===== src/rtl/game_pkg.sv =====
// -----------------------------------------------------------------------------
// game_pkg
// Shared game-wide constants: screen geometry, colour width, the blitter state
// encoding and a small on-screen test helper.
// Ports: none (package).
// -----------------------------------------------------------------------------
package game_pkg;

  localparam int SCREEN_W = 320;
  localparam int SCREEN_H = 240;
  localparam int COLOUR_W = 3;

  // Blitter state encoding, kept as plain constants for legacy tools.
  localparam logic [1:0] ST_IDLE  = 2'd0;
  localparam logic [1:0] ST_SCAN  = 2'd1;
  localparam logic [1:0] ST_FLUSH = 2'd2;
  localparam logic [1:0] ST_DONE  = 2'd3;

  // Full-width sums are compared so that wrapped coordinates never look valid.
  function automatic logic in_screen(input logic [9:0] sx, input logic [8:0] sy);
    return (sx < 10'(SCREEN_W)) && (sy < 9'(SCREEN_H));
  endfunction

endpackage


===== src/rtl/raster_counter.sv =====
// -----------------------------------------------------------------------------
// raster_counter
// Walks (cx, cy) over a rectangle in raster order, cx fastest, from (0,0) to
// (w_last, h_last). Holds at the final position once reached.
// Ports:
//   clock, resetn  : clock, asynchronous active-low reset
//   start          : restart the walk at (0,0) on the next edge
//   step           : advance one position on the next edge
//   w_last, h_last : last column / last row index
//   cx, cy         : current position
//   last           : current position is (w_last, h_last)
// -----------------------------------------------------------------------------
module raster_counter (
  input  logic       clock,
  input  logic       resetn,
  input  logic       start,
  input  logic       step,
  input  logic [5:0] w_last,
  input  logic [5:0] h_last,
  output logic [5:0] cx,
  output logic [5:0] cy,
  output logic       last
);

  logic [5:0] cx_q, cx_d;
  logic [5:0] cy_q, cy_d;

  assign last = (cx_q == w_last) && (cy_q == h_last);
  assign cx   = cx_q;
  assign cy   = cy_q;

  always_comb begin
    cx_d = cx_q;
    cy_d = cy_q;
    if (start) begin
      cx_d = '0;
      cy_d = '0;
    end else if (step && !last) begin
      if (cx_q == w_last) begin
        cx_d = '0;
        cy_d = cy_q + 6'd1;
      end else begin
        cx_d = cx_q + 6'd1;
      end
    end
  end

  always_ff @(posedge clock or negedge resetn) begin
    if (!resetn) begin
      cx_q <= '0;
      cy_q <= '0;
    end else begin
      cx_q <= cx_d;
      cy_q <= cy_d;
    end
  end

endmodule


===== src/rtl/sprite_blitter.sv =====
// -----------------------------------------------------------------------------
// sprite_blitter
// Copies a sprite rectangle from a 1-cycle-latency ROM to a VGA write port, or
// fills the rectangle with COLOUR_BG (erase). Pixels off the 320x240 screen are
// clipped (plot=0) without changing timing.
// Optional feature: define SPRITE_BLITTER_TRANSPARENT_EN to suppress plotting
// of non-erase pixels whose ROM colour equals TRANSPARENT_KEY.
// Handshake: req is sampled only in IDLE; the accepting edge latches x0, y0,
// w_last, h_last and erase. busy is high from then until the done pulse
// (inclusive); req is ignored while busy. done is high for exactly one cycle.
// Ports:
//   clock, resetn            : clock, asynchronous active-low reset
//   req, erase               : draw request, erase select
//   x0, y0, w_last, h_last   : rectangle origin and last col/row index
//   rom_x, rom_y, rom_colour : sprite ROM address out, data in (1-cycle later)
//   x, y, colour, plot       : VGA adapter write port
//   busy, done               : status
//   state_dbg                : current FSM state (debug)
// -----------------------------------------------------------------------------
module sprite_blitter
  import game_pkg::*;
#(
  parameter logic [COLOUR_W-1:0] COLOUR_BG       = 3'b000,
  parameter logic [COLOUR_W-1:0] TRANSPARENT_KEY = 3'b111
) (
  input  logic                clock,
  input  logic                resetn,
  input  logic                req,
  input  logic                erase,
  input  logic [8:0]          x0,
  input  logic [7:0]          y0,
  input  logic [5:0]          w_last,
  input  logic [5:0]          h_last,
  output logic [5:0]          rom_x,
  output logic [5:0]          rom_y,
  input  logic [COLOUR_W-1:0] rom_colour,
  output logic [8:0]          x,
  output logic [7:0]          y,
  output logic [COLOUR_W-1:0] colour,
  output logic                plot,
  output logic                busy,
  output logic                done,
  output logic [1:0]          state_dbg
);

  logic [1:0] state_q, state_d;
  logic       accept;
  logic       last;

  // Latched request
  logic [8:0] x0_q;
  logic [7:0] y0_q;
  logic [5:0] w_q, h_q;
  logic       erase_q;

  // Stage 1: screen coordinates of the address issued last cycle
  logic       v1_q;
  logic [9:0] sx1_q;
  logic [8:0] sy1_q;
  logic       on1_q;

  // Stage 2: registered write port
  logic                plot_q;
  logic [8:0]          x_q;
  logic [7:0]          y_q;
  logic [COLOUR_W-1:0] colour_q;

  logic key_hit;
  logic draw;

  assign accept    = (state_q == ST_IDLE) && req;
  assign busy      = (state_q != ST_IDLE);
  assign done      = (state_q == ST_DONE);
  assign state_dbg = state_q;

  raster_counter u_raster (
    .clock  (clock),
    .resetn (resetn),
    .start  (accept),
    .step   (state_q == ST_SCAN),
    .w_last (w_q),
    .h_last (h_q),
    .cx     (rom_x),
    .cy     (rom_y),
    .last   (last)
  );

  // FLUSH waits until stage 1 has drained, so DONE starts with plot back at 0.
  always_comb begin
    state_d = state_q;
    case (state_q)
      ST_IDLE:  if (req)   state_d = ST_SCAN;
      ST_SCAN:  if (last)  state_d = ST_FLUSH;
      ST_FLUSH: if (!v1_q) state_d = ST_DONE;
      default:             state_d = ST_IDLE;
    endcase
  end

`ifdef SPRITE_BLITTER_TRANSPARENT_EN
  assign key_hit = !erase_q && (rom_colour == TRANSPARENT_KEY);
`else
  // Comparison kept only so the key parameter stays referenced; always false.
  assign key_hit = (rom_colour == TRANSPARENT_KEY) & 1'b0;
`endif

  assign draw = v1_q && on1_q && !key_hit;

  always_ff @(posedge clock or negedge resetn) begin
    if (!resetn) begin
      state_q  <= ST_IDLE;
      x0_q     <= '0;
      y0_q     <= '0;
      w_q      <= '0;
      h_q      <= '0;
      erase_q  <= 1'b0;
      v1_q     <= 1'b0;
      sx1_q    <= '0;
      sy1_q    <= '0;
      on1_q    <= 1'b0;
      plot_q   <= 1'b0;
      x_q      <= '0;
      y_q      <= '0;
      colour_q <= '0;
    end else begin
      state_q <= state_d;
      if (accept) begin
        x0_q    <= x0;
        y0_q    <= y0;
        w_q     <= w_last;
        h_q     <= h_last;
        erase_q <= erase;
      end
      v1_q   <= (state_q == ST_SCAN);
      sx1_q  <= {1'b0, x0_q} + {4'b0, rom_x};
      sy1_q  <= {1'b0, y0_q} + {3'b0, rom_y};
      on1_q  <= in_screen({1'b0, x0_q} + {4'b0, rom_x}, {1'b0, y0_q} + {3'b0, rom_y});
      plot_q <= draw;
      // Write port holds its last values whenever nothing is plotted.
      if (draw) begin
        x_q      <= sx1_q[8:0];
        y_q      <= sy1_q[7:0];
        colour_q <= erase_q ? COLOUR_BG : rom_colour;
      end
    end
  end

  assign plot   = plot_q;
  assign x      = x_q;
  assign y      = y_q;
  assign colour = colour_q;

endmodule


===== config.mk =====
export PLATFORM = asap7
export DESIGN_NAME = sprite_blitter
export DESIGN_NICKNAME = d
export VERILOG_FILES = /design/src/rtl/game_pkg.sv /design/src/rtl/raster_counter.sv /design/src/rtl/sprite_blitter.sv
export SDC_FILE = /design/constraint.sdc
export NUM_CORES = 1
export LEC_CHECK = 0
export BUFFER_PORTS_ARGS = -buffer_cell BUFx4_ASAP7_75t_R
export CORE_MARGIN = 1.2
export CORE_UTILIZATION = 45
export CORNER = BC
export DETAILED_ROUTE_END_ITERATION = 10
export PLACE_DENSITY = 0.7
export SKIP_CTS_REPAIR_TIMING = 1
export SYNTH_ARGS = -nofsm -noshare
export SYNTH_HDL_FRONTEND = slang
export SYNTH_SLANG_ARGS = --single-unit

===== constraint.sdc =====
# times in ps, capacitances in fF
create_clock -name clock -period 390 [get_ports clock]
set_input_delay 39 -clock clock [delete_from_list [all_inputs] [get_ports clock]]
set_output_delay 39 -clock clock [all_outputs]
set_load 2 [all_outputs]

# Word level (Yosys, flattened, before mapping)

Cells that the tools add are included.

Register bits after elaboration: 84
Input port bits: 36

Reduce and logical (&&, ||, !) cells: 12
$lt $le $gt $ge: 2
Equal/unequal tests: 8
$add $sub $neg: 4
Mux-type cells: 11

Operator list:

| kind                                                                   | number |
|---|---|
| 6-bit 2-to-1 mux                                                       | 6 |
| 6-bit by 1-bit adder with 6-bit output (second input constant)         | 2 |
| 6-bit == test                                                          | 2 |
| 9-bit by 6-bit adder with 10-bit output                                | 1 |
| 10-bit by 9-bit < comparator with 1-bit output (second input constant) | 1 |
| 8-bit by 6-bit adder with 9-bit output                                 | 1 |
| 9-bit by 8-bit < comparator with 1-bit output (second input constant)  | 1 |
| 2-bit 2-to-1 mux                                                       | 3 |
| 2-bit inequality test (second input constant)                          | 3 |
| 2-bit case mux with 3 select lines                                     | 1 |
| 2-bit nonzero test                                                     | 3 |
| 1-bit logical AND                                                      | 5 |
| 2-bit == test (second input constant)                                  | 2 |
| 3-bit 2-to-1 mux                                                       | 1 |
| 3-bit AND reduction                                                    | 1 |
| 2-bit by 1-bit == test with 1-bit output (second input constant)       | 1 |
| 2-bit logical NOT                                                      | 1 |
| 2-bit AND reduction                                                    | 1 |
| 1-bit logical NOT                                                      | 1 |

# Longest topological paths before layout

Gate-level depths: netlist (run 1).

Depth after elaboration: 6
Mapped depth: 9
Mapped depth without buffers: 8

# Hierarchy

Synthesis (run 1) repeated with hierarchy kept, for this count alone.

Cell total of the unflattened synthesis: 448
Area, all modules: 66.558 um2

By module, submodules not included:

| module         | cells each | area each (um2) | times used |
|---|---|---|---|
| sprite_blitter | 331        | 51.161          | 1 |
| raster_counter | 117        | 15.396          | 1 |

# Worst setup path before layout (run 1)

OpenSTA, ideal clock, no wires.

Path kind: reg2reg
Start: reg u_raster.cy_q[1] (netlist: u_raster.cy[1])
End: reg on1_q
Cell stages (with the launch flop): 10
Setup time: 6.2 ps
Period minus slack after synthesis: 220.5 ps
Data arrival time: 214.3 ps
Setup slack: 169.5 ps
Cells stage by stage: DFFASRHQNx1 > BUFx4f > INVx1 > FAx1 > OAI21x1 > AO221x1 > NAND2x1 > XOR2x2 > AND4x1 > AOI21x1

Cells in the longest elaborated chain, start to end: 3

RTL lines:

| item                                          | RTL line              | text |
|---|---|---|
| from (decl)                                   | raster_counter.sv:26  | `logic [5:0] cy_q, cy_d;` |
| from (signal assigned)                        | raster_counter.sv:54  | `cy_q <= cy_d;` |
| 8-bit by 6-bit adder with 9-bit output        | sprite_blitter.sv:136 | `on1_q <= in_screen({1'b0, x0_q} + {4'b0, rom_x}, {1'b0, y0_q} + {3'b0, rom_y});` |
| 9-bit by 8-bit < comparator with 1-bit output | game_pkg.sv:21        | `return (sx < 10'(SCREEN_W)) && (sy < 9'(SCREEN_H));` |
| 1-bit logical AND                             | game_pkg.sv:21        |  |
| to (signal assigned)                          | sprite_blitter.sv:136 |  |
| to (decl)                                     | sprite_blitter.sv:60  | `logic on1_q;` |

No other way between the ends.
A chain may end at the register's enable or synchronous reset.

# Worst setup path in the final report (run 1)

Start: reg u_raster.cy_q[0] (netlist: u_raster.cy[0])
End: reg on1_q

The elaborated chain is that of the path after synthesis.

==> out/metrics.cfg, run 1 <==
[floorplanning]
io_pins = 73
die_w_um = 14.18
core.rowCount = 43
start_util_pct = 45.93
dieArea_um2 = 201.2
coreArea_um2 = 136.0
die_y_um = 14.18

[route]
drtPass1Iterations = 4
wl_um = 1027
vias = 3799
wl_m4_um = 112
wl_per_cell_um = 1.635
ant_nets = 0
m2_length_um = 391
dr_wl_m3_um = 479
drc_errors = 0
drtIter0Drc = 78
via_per_inst = 6.049

[placed_design]
post-place-ws_ps = 148.6
place_hpwl_um = 774.5
io_buffers = 72
place_congestion = 0.5475

[worst_setup_path]
cp_slowest_cell = DFFASRHQNx1
startpoint_type = flop
critical_path_class = reg -> reg
r2r_cells = 8
path_cells = NOR2x1, FAx1, OAI21x1, AO221x1, NAND2x1, XOR2x2, AND4x1, AOI21x1
cp_max_fo = 9
worstSetupPathDepth = 8
cp.arrival_ps = 288
end_kind = flop
crit_buf_inv = 0
slowest_delay_ps = 69
crit_family = flip-flops
crit_required_ps = 433

[yosys]
yosys.area.top_type = DFFASRHQNx1
syn_avg_cell_area_um2 = 0.1578
syn-cell-area_um2 = 62.49
seq_area_frac_synth_pct = 50.96
synth_ff_type = DFFASRHQNx1
synth_area_leaders = DFFASRHQNx1 (51%), AO21x1 (5.3%), NOR2x1 (4.3%), OA21x2 (3.4%), NAND2x1 (3.4%)
ys_seq_elements = 84
synth_cell_type_count = 41
synth_top_area_share_pct = 50.96
postSynth.asyncResetShare_pct = 100.0
ys_warn_count = 1
syn_inst = 396

[clock_network]
cts_root_buf = BUFx4
cts_buffer_depth = 2
clk_pin_slew_ps = 18
h-tree-depth = 3
numCtsBuffers = 9
cts_sinks = 84
cts_tree = done
clk_latency_ps = 47

[sta]
hold_viol = 0
max_freq_ghz = 4.080
setup_slack_ps = 144.9
grt_setup_unrepaired = false
setup_viol = 0
slew_headroom_pct = 45.20
final_max_slew_viol_count = 0
fin_crit_ps = 245.1
finalCritPeriodShare_pct = 62.84
tns_ps = 0
worst_pin_slew_ps = 175.3
skew_ps = 2.763

[power]
p_leak_nw = 43.19
power_density_nw_per_um2 = 6281
vdd_drop_max_uv = 2321

[layout]
drive_above_1_share_pct = 33.03
n_antenna_cell = 0
nets = 576
area_growth_pct = 20.91

[run_status]
status = finished clean

[hold_path]
hold_class = in -> reg
whs_path_depth = 2

[global_route]
grt_util_all_layers_pct = 6.586
first_global_vias = 3617
grt_pass1_wl_um = 1679
grt_max_degree = 85
grt-ovfl-total = 0

[flow_run]
maxCapViolations = 0

[final cells by class]
cell class | count | area, um^2
clock buffers | 15 | 1.881
fillers | 715 | 60.49
inverters | 48 | 2.158
multi-input cells | 237 | 25.91
flip-flops and latches | 84 | 31.84
well taps | 86 | 2.508
tie cells | 84 | 3.674
repair buffers | 74 | 7.582
[per-stage QoR]
| step | hold slack [ps] | instance area [um^2] | total power, W | util [%] | std cells |
|---|---|---|---|---|---|
| 2_1_floorplan | 22.10 | 66.12 | 0.0002413 | - | 479 |
| 3_3_place_gp | 44.14 | 73.67 | 0.0002604 | 54.15 | 613 |
| 6_report | 7.585 | 75.55 | 0.0004746 | 55.54 | 628 |
| 3_5_place_dp | 44.36 | 73.67 | 0.0002605 | 54.15 | 613 |
| 4_1_cts | 6.094 | 75.55 | 0.0004784 | 55.54 | 628 |
| 5_1_grt | 4.312 | 75.55 | 0.0004894 | 55.54 | 628 |
[synthesized netlist by cell type (all sizes together) (7+ instances only)]
master	number
NAND2	24
OR2	7
AND3	9
BUF	26
NOR2	31
XOR2	14
OAI21	9
AO21	39
OA21	21
DFFASRHQN	84
INV	48
XNOR2	19
OR3	10
AND2	16
[power by group]
part	internal [W]	total (W)	switching [W]
clock network	0.000119	0.000221	0.000102
logic	0.0000112	0.0000272	0.0000159
registers	0.000227	0.000227	0.000000218
[sequential cells by signal, indices dropped and copies added (netlist names)]
signal	flops
w_q	6
y	8
u_raster.cx	6
sy1_q	8
x	9
on1_q	1
plot	1
sx1_q	9
h_q	6
erase_q	1
colour	3
state_dbg	2
v1_q	1
u_raster.cy	6
x0_q	9
y0_q	8
[final timing paths]
| check | start | slack (ps) | endpoint |
|---|---|---|---|
| setup / recovery | u_raster.cy[0] | 145 | on1_q |
| hold / removal | x0[7] | 8 | x0_q[7] |
| setup reg to reg | u_raster.cy[0] | 145 | on1_q |
| hold reg to reg | sy1_q[7] | 43 | y[7] |
| max in group asynchronous | resetn | 328 | u_raster.cy[3] |
| min in group asynchronous | resetn | 15 | y[2] |
[per-layer routing]
layer | global-route usage, % | vias up | part of all wire [%]
M7 | 0 | - | 0
M6 | 0 | 0 | 0
M5 | 2.882 | 0 | 4.2
M4 | 3.055 | 43 | 11
M3 | 12.34 | 213 | 47
M2 | 14.36 | 2083 | 38
M1 | - | 1460 | -
[logic make-up (layout without fill, tap and decap cells)]
kind of cell    after synthesis  count (layout)  share of synthesized area, %
compound gates               91              91                         15.68
xor+xnor                     33              33                         8.703
fa+ha+maj                     7               7                         1.703
buf+inv                      74             137                         7.513
flops                        84              84                         50.96
other cells                   1              84                       0.07000
simple gates                106             106                         15.38
[cells in the final DEF (no fill, tap or decap), drive strengths merged]
cell and count:
FA 2, OAI21 9, OA222 2, NAND3 2
MAJ 5, AO32 4, AO21 39, OA211 4
TIEHI 84, AND2 16, AO31 1, INV 48
OR2 7, OR5 1, BUF 89, OA22 2
AOI21 2, AO221 2, OA21 21, AND4 4
OAI22 1, XNOR2 19, AOI22 2, NAND2 24
AOI221 2, OR4 2, DFFASRHQN 84, NOR2 31
AND3 9, OR3 10, XOR2 14
Note: power is estimated with default switching activity, not from simulation.
==> inputs of run 2 (changes only) <==
--- a/config.mk
+++ b/config.mk
@@ -5,6 +5,7 @@
 export SDC_FILE = /design/constraint.sdc
 export NUM_CORES = 1
 export LEC_CHECK = 0
+export ABC_AREA = 1
 export BUFFER_PORTS_ARGS = -buffer_cell BUFx4_ASAP7_75t_R
 export CORE_MARGIN = 1.2
 export CORE_UTILIZATION = 45
==> constraint.sdc (replaced) <==
# times in ps, capacitances in fF
create_clock -name clock -period 240 [get_ports clock]
set_input_delay 24 -clock clock [delete_from_list [all_inputs] [get_ports clock]]
set_output_delay 24 -clock clock [all_outputs]
set_load 2 [all_outputs]
==> run 2 against run 1 <==
Flip-flop and latch count is the same. Count of clock-buffer cells in the layout stayed put. Setup slack worse by 130 ps. Area after synthesis increased by 6.1%. First-iteration DRC count rose by 71%. Worst hold slack worse by 4.2 ps. Sequential share of layout area decreased by 3.6 points. Global-route usage is essentially flat. Critical path depth unchanged. Die area increased by 5.1%. Critical path type unchanged. Highest routed layer unchanged.
==> out/metrics.cfg, run 2 <==
[sta]
tns_ps = 0  ; unchanged
final_max_slew_viol_count = 0  ; unchanged
max_freq_ghz = 4.480  ; +9.8%
finalCritPeriodShare_pct = 93.01  ; +30 points
setup_slack_ps = 16.78  ; -128.1 ps
fin_crit_ps = 223.2  ; -21.86 ps
slew_headroom_pct = 32.70  ; -13 points
grt_setup_unrepaired = false
skew_ps = 2.894  ; +0.1305 ps
worst_pin_slew_ps = 215.4  ; +40.03 ps
hold_ws_ps = 3.365  ; -4.220 ps
setup_viol = 0  ; unchanged
hold_viol = 0  ; unchanged

[layout]
nets = 675  ; +17%
nFillCells = 786  ; +9.9%
area_growth_pct = 24.43
n_antenna_cell = 0  ; unchanged
layout_commonest_cell = NOR2x1
mostFrequentLayoutCells = NOR2x1 (90), DFFASRHQNx1 (84), TIEHIx1 (84)
drive_above_1_share_pct = 28.86  ; -4.2 points

[floorplanning]
die_w_um = 14.54  ; +2.5%
start_util_pct = 46.14  ; +0.21 points
die_y_um = 14.54  ; +2.5%
io_pins = 73  ; unchanged
coreArea_um2 = 143.7  ; +5.6%
dieArea_um2 = 211.4  ; +5.1%
core.rowCount = 44  ; +2.3%

[power]
seqPwrFrac_pct = 47.1  ; -0.7 points
combPwrFrac_pct = 6.9  ; +1.2 points
vdd_drop_max_uv = 3220  ; +39%
p_switching_w = 0.0001932  ; +64%
power.clock.fraction_pct = 46.0  ; -0.5 points
p_total_w = 0.0007789  ; +64%
p_leak_nw = 48.10  ; +11%
power_density_nw_per_um2 = 9441  ; +50%
p_int_w = 0.0005857  ; +64%
switching_share_pct = 24.81  ; -0.032 points

[placed_design]
post-place-ws_ps = 17.59  ; -131.1 ps
io_buffers = 72  ; unchanged
place_congestion = 0.5616  ; +2.6%
place_hpwl_um = 843.7  ; +8.9%

[yosys]
yosys.area.top_type = DFFASRHQNx1
ys_seq_elements = 84  ; unchanged
ys_warn_count = 1  ; unchanged
synth_ff_type = DFFASRHQNx1
syn_inst = 452  ; +14%
syn-cell-area_um2 = 66.31  ; +6.1%
synth.most_common_cell = NOR2x1
postSynth.asyncResetShare_pct = 100.0  ; unchanged
synth_area_leaders = DFFASRHQNx1 (48%), NOR2x1 (12%), AO21x1 (7.7%), XOR2x2 (6.3%), INVx1 (4.1%)
ys_top_cells_by_count = NOR2x1 (90), DFFASRHQNx1 (84), INVx1 (62)
synth_cell_type_count = 29  ; -29%
synth_top_area_share_pct = 48.02  ; -2.9 points
syn_avg_cell_area_um2 = 0.1467  ; -7.0%
seq_area_frac_synth_pct = 48.02  ; -2.9 points

[clock_network]
numCtsBuffers = 9  ; unchanged
cts_root_buf = BUFx4
h-tree-depth = 3  ; unchanged
cts_buffer_depth = 2  ; unchanged
cts_tree = done
clk_latency_ps = 48  ; about the same
cts_sinks = 84  ; unchanged
clk_pin_slew_ps = 17  ; about the same

[route]
drc_errors = 0  ; unchanged
via_per_inst = 5.588  ; -7.6%
wl_um = 1077  ; +4.9%
wl_per_cell_um = 1.477  ; -9.7%
drtIter0Drc = 133  ; +71%
vias = 4074  ; +7.2%
ant_nets = 0  ; unchanged
drtPass1Iterations = 4  ; unchanged

[hold_path]
hold_class = in -> reg
whs_path_depth = 3  ; +1

[worst_setup_path]
cp_max_fo = 7  ; -2
end_kind = flop
cp.arrival_ps = 259  ; -29 ps
critical_path_class = reg -> reg
startpoint_type = flop
crit_required_ps = 276  ; -157 ps
r2r_cells = 8  ; unchanged

[global_route]
grt-ovfl-total = 0  ; unchanged
first_global_vias = 3815  ; +5.5%
grt_max_degree = 85  ; unchanged
grt_pass1_wl_um = 1776  ; +5.8%
grt_util_all_layers_pct = 6.561  ; -0.025 points

[run_status]
status = finished clean

[flow_run]
maxCapViolations = 0  ; unchanged

run 2: cell count changes in the layout (fill, tap and decap cells not counted), moves of 7 or more:
cell / before / now
OR3x1: 9 / 0
BUFx3: 1 / 13
OA21x2: 21 / 7
AND2x2: 16 / 7
XNOR2x2: 11 / 4
NOR2x1: 31 / 90
OR2x2: 7 / 0
NAND2x1: 24 / 31
AO21x1: 38 / 58
BUFx2: 2 / 33
INVx1: 45 / 62
AOI21x1: 2 / 13
XOR2x2: 12 / 26
run 2: routing by layer:
metal | wire length (um) | GRT usage [%] | up-vias
M5 | 40 | 2.714 | 0
M7 | 0 | 0 | -
M4 | 93 | 2.263 | 46
M6 | 0 | 0 | 0
M2 | 411 | 14.63 | 2183
M3 | 531 | 12.64 | 186
M1 | - | - | 1659
run 2: final timing paths:
check,startpoint,slack [ps],to
max reg2reg,u_raster.cx[1],17,u_raster.cx[1]
min,rom_colour[2],3,colour[2]
max,u_raster.cx[1],17,u_raster.cx[1]
min reg2reg,on1_q,40,plot
min in group asynchronous,resetn,4,w_q[5]
max in group asynchronous,resetn,174,y0_q[3]
run 2: critical path: stages (launching register included):
cell and delay [ps]:
DFFASRHQNx1 66, XNOR2x1 24, AND2x2 20, NAND3x2 14
OAI21x1 18, NAND2x1 30, NAND2x1 13, AND2x2 18
NOR2x1 7
run 2: cell families after synthesis:
kind of cell	after synthesis	synth area share, %
AND/OR/NAND/NOR	143	19.72
AO/OA/AOI/OAI	97	14.38
buffers and inverters	88	8.157
flip-flops	84	48.02
XOR/XNOR	36	8.839
adder cells (fa/ha/maj)	3	0.8135
other	1	0.06596
run 2: power groups by stage:
stage	combinational [W]	sequential [W]	clock, W
detailed placement	0.0000429	0.000377	0
floorplan	0.0000121	0.000377	0
global route	0.0000577	0.000366	0.000379
finish	0.0000541	0.000367	0.000358
CTS	0.0000430	0.000367	0.000366
global placement	0.0000427	0.000377	0
run 2: cell type report:
class	count	area, um^2	area share, %
multi-input cells	279	29.03	35.18
clock buffers	15	1.881	2.280
inverters	63	2.770	3.357
flip-flops and latches	84	31.84	38.59
well taps	88	2.566	3.110
tie cells	84	3.674	4.453
repair buffers	116	10.75	13.02
run 2: metrics by stage:
| step | instances | area [um^2] | utilization, % |
|---|---|---|---|
| floorplan | 535 | 69.94 | - |
| global placement | 683 | 78.37 | 54.54 |
| detailed placement | 683 | 78.37 | 54.54 |
| CTS | 698 | 80.25 | 55.84 |
| global route | 729 | 82.51 | 57.42 |
| finish | 729 | 82.51 | 57.42 |
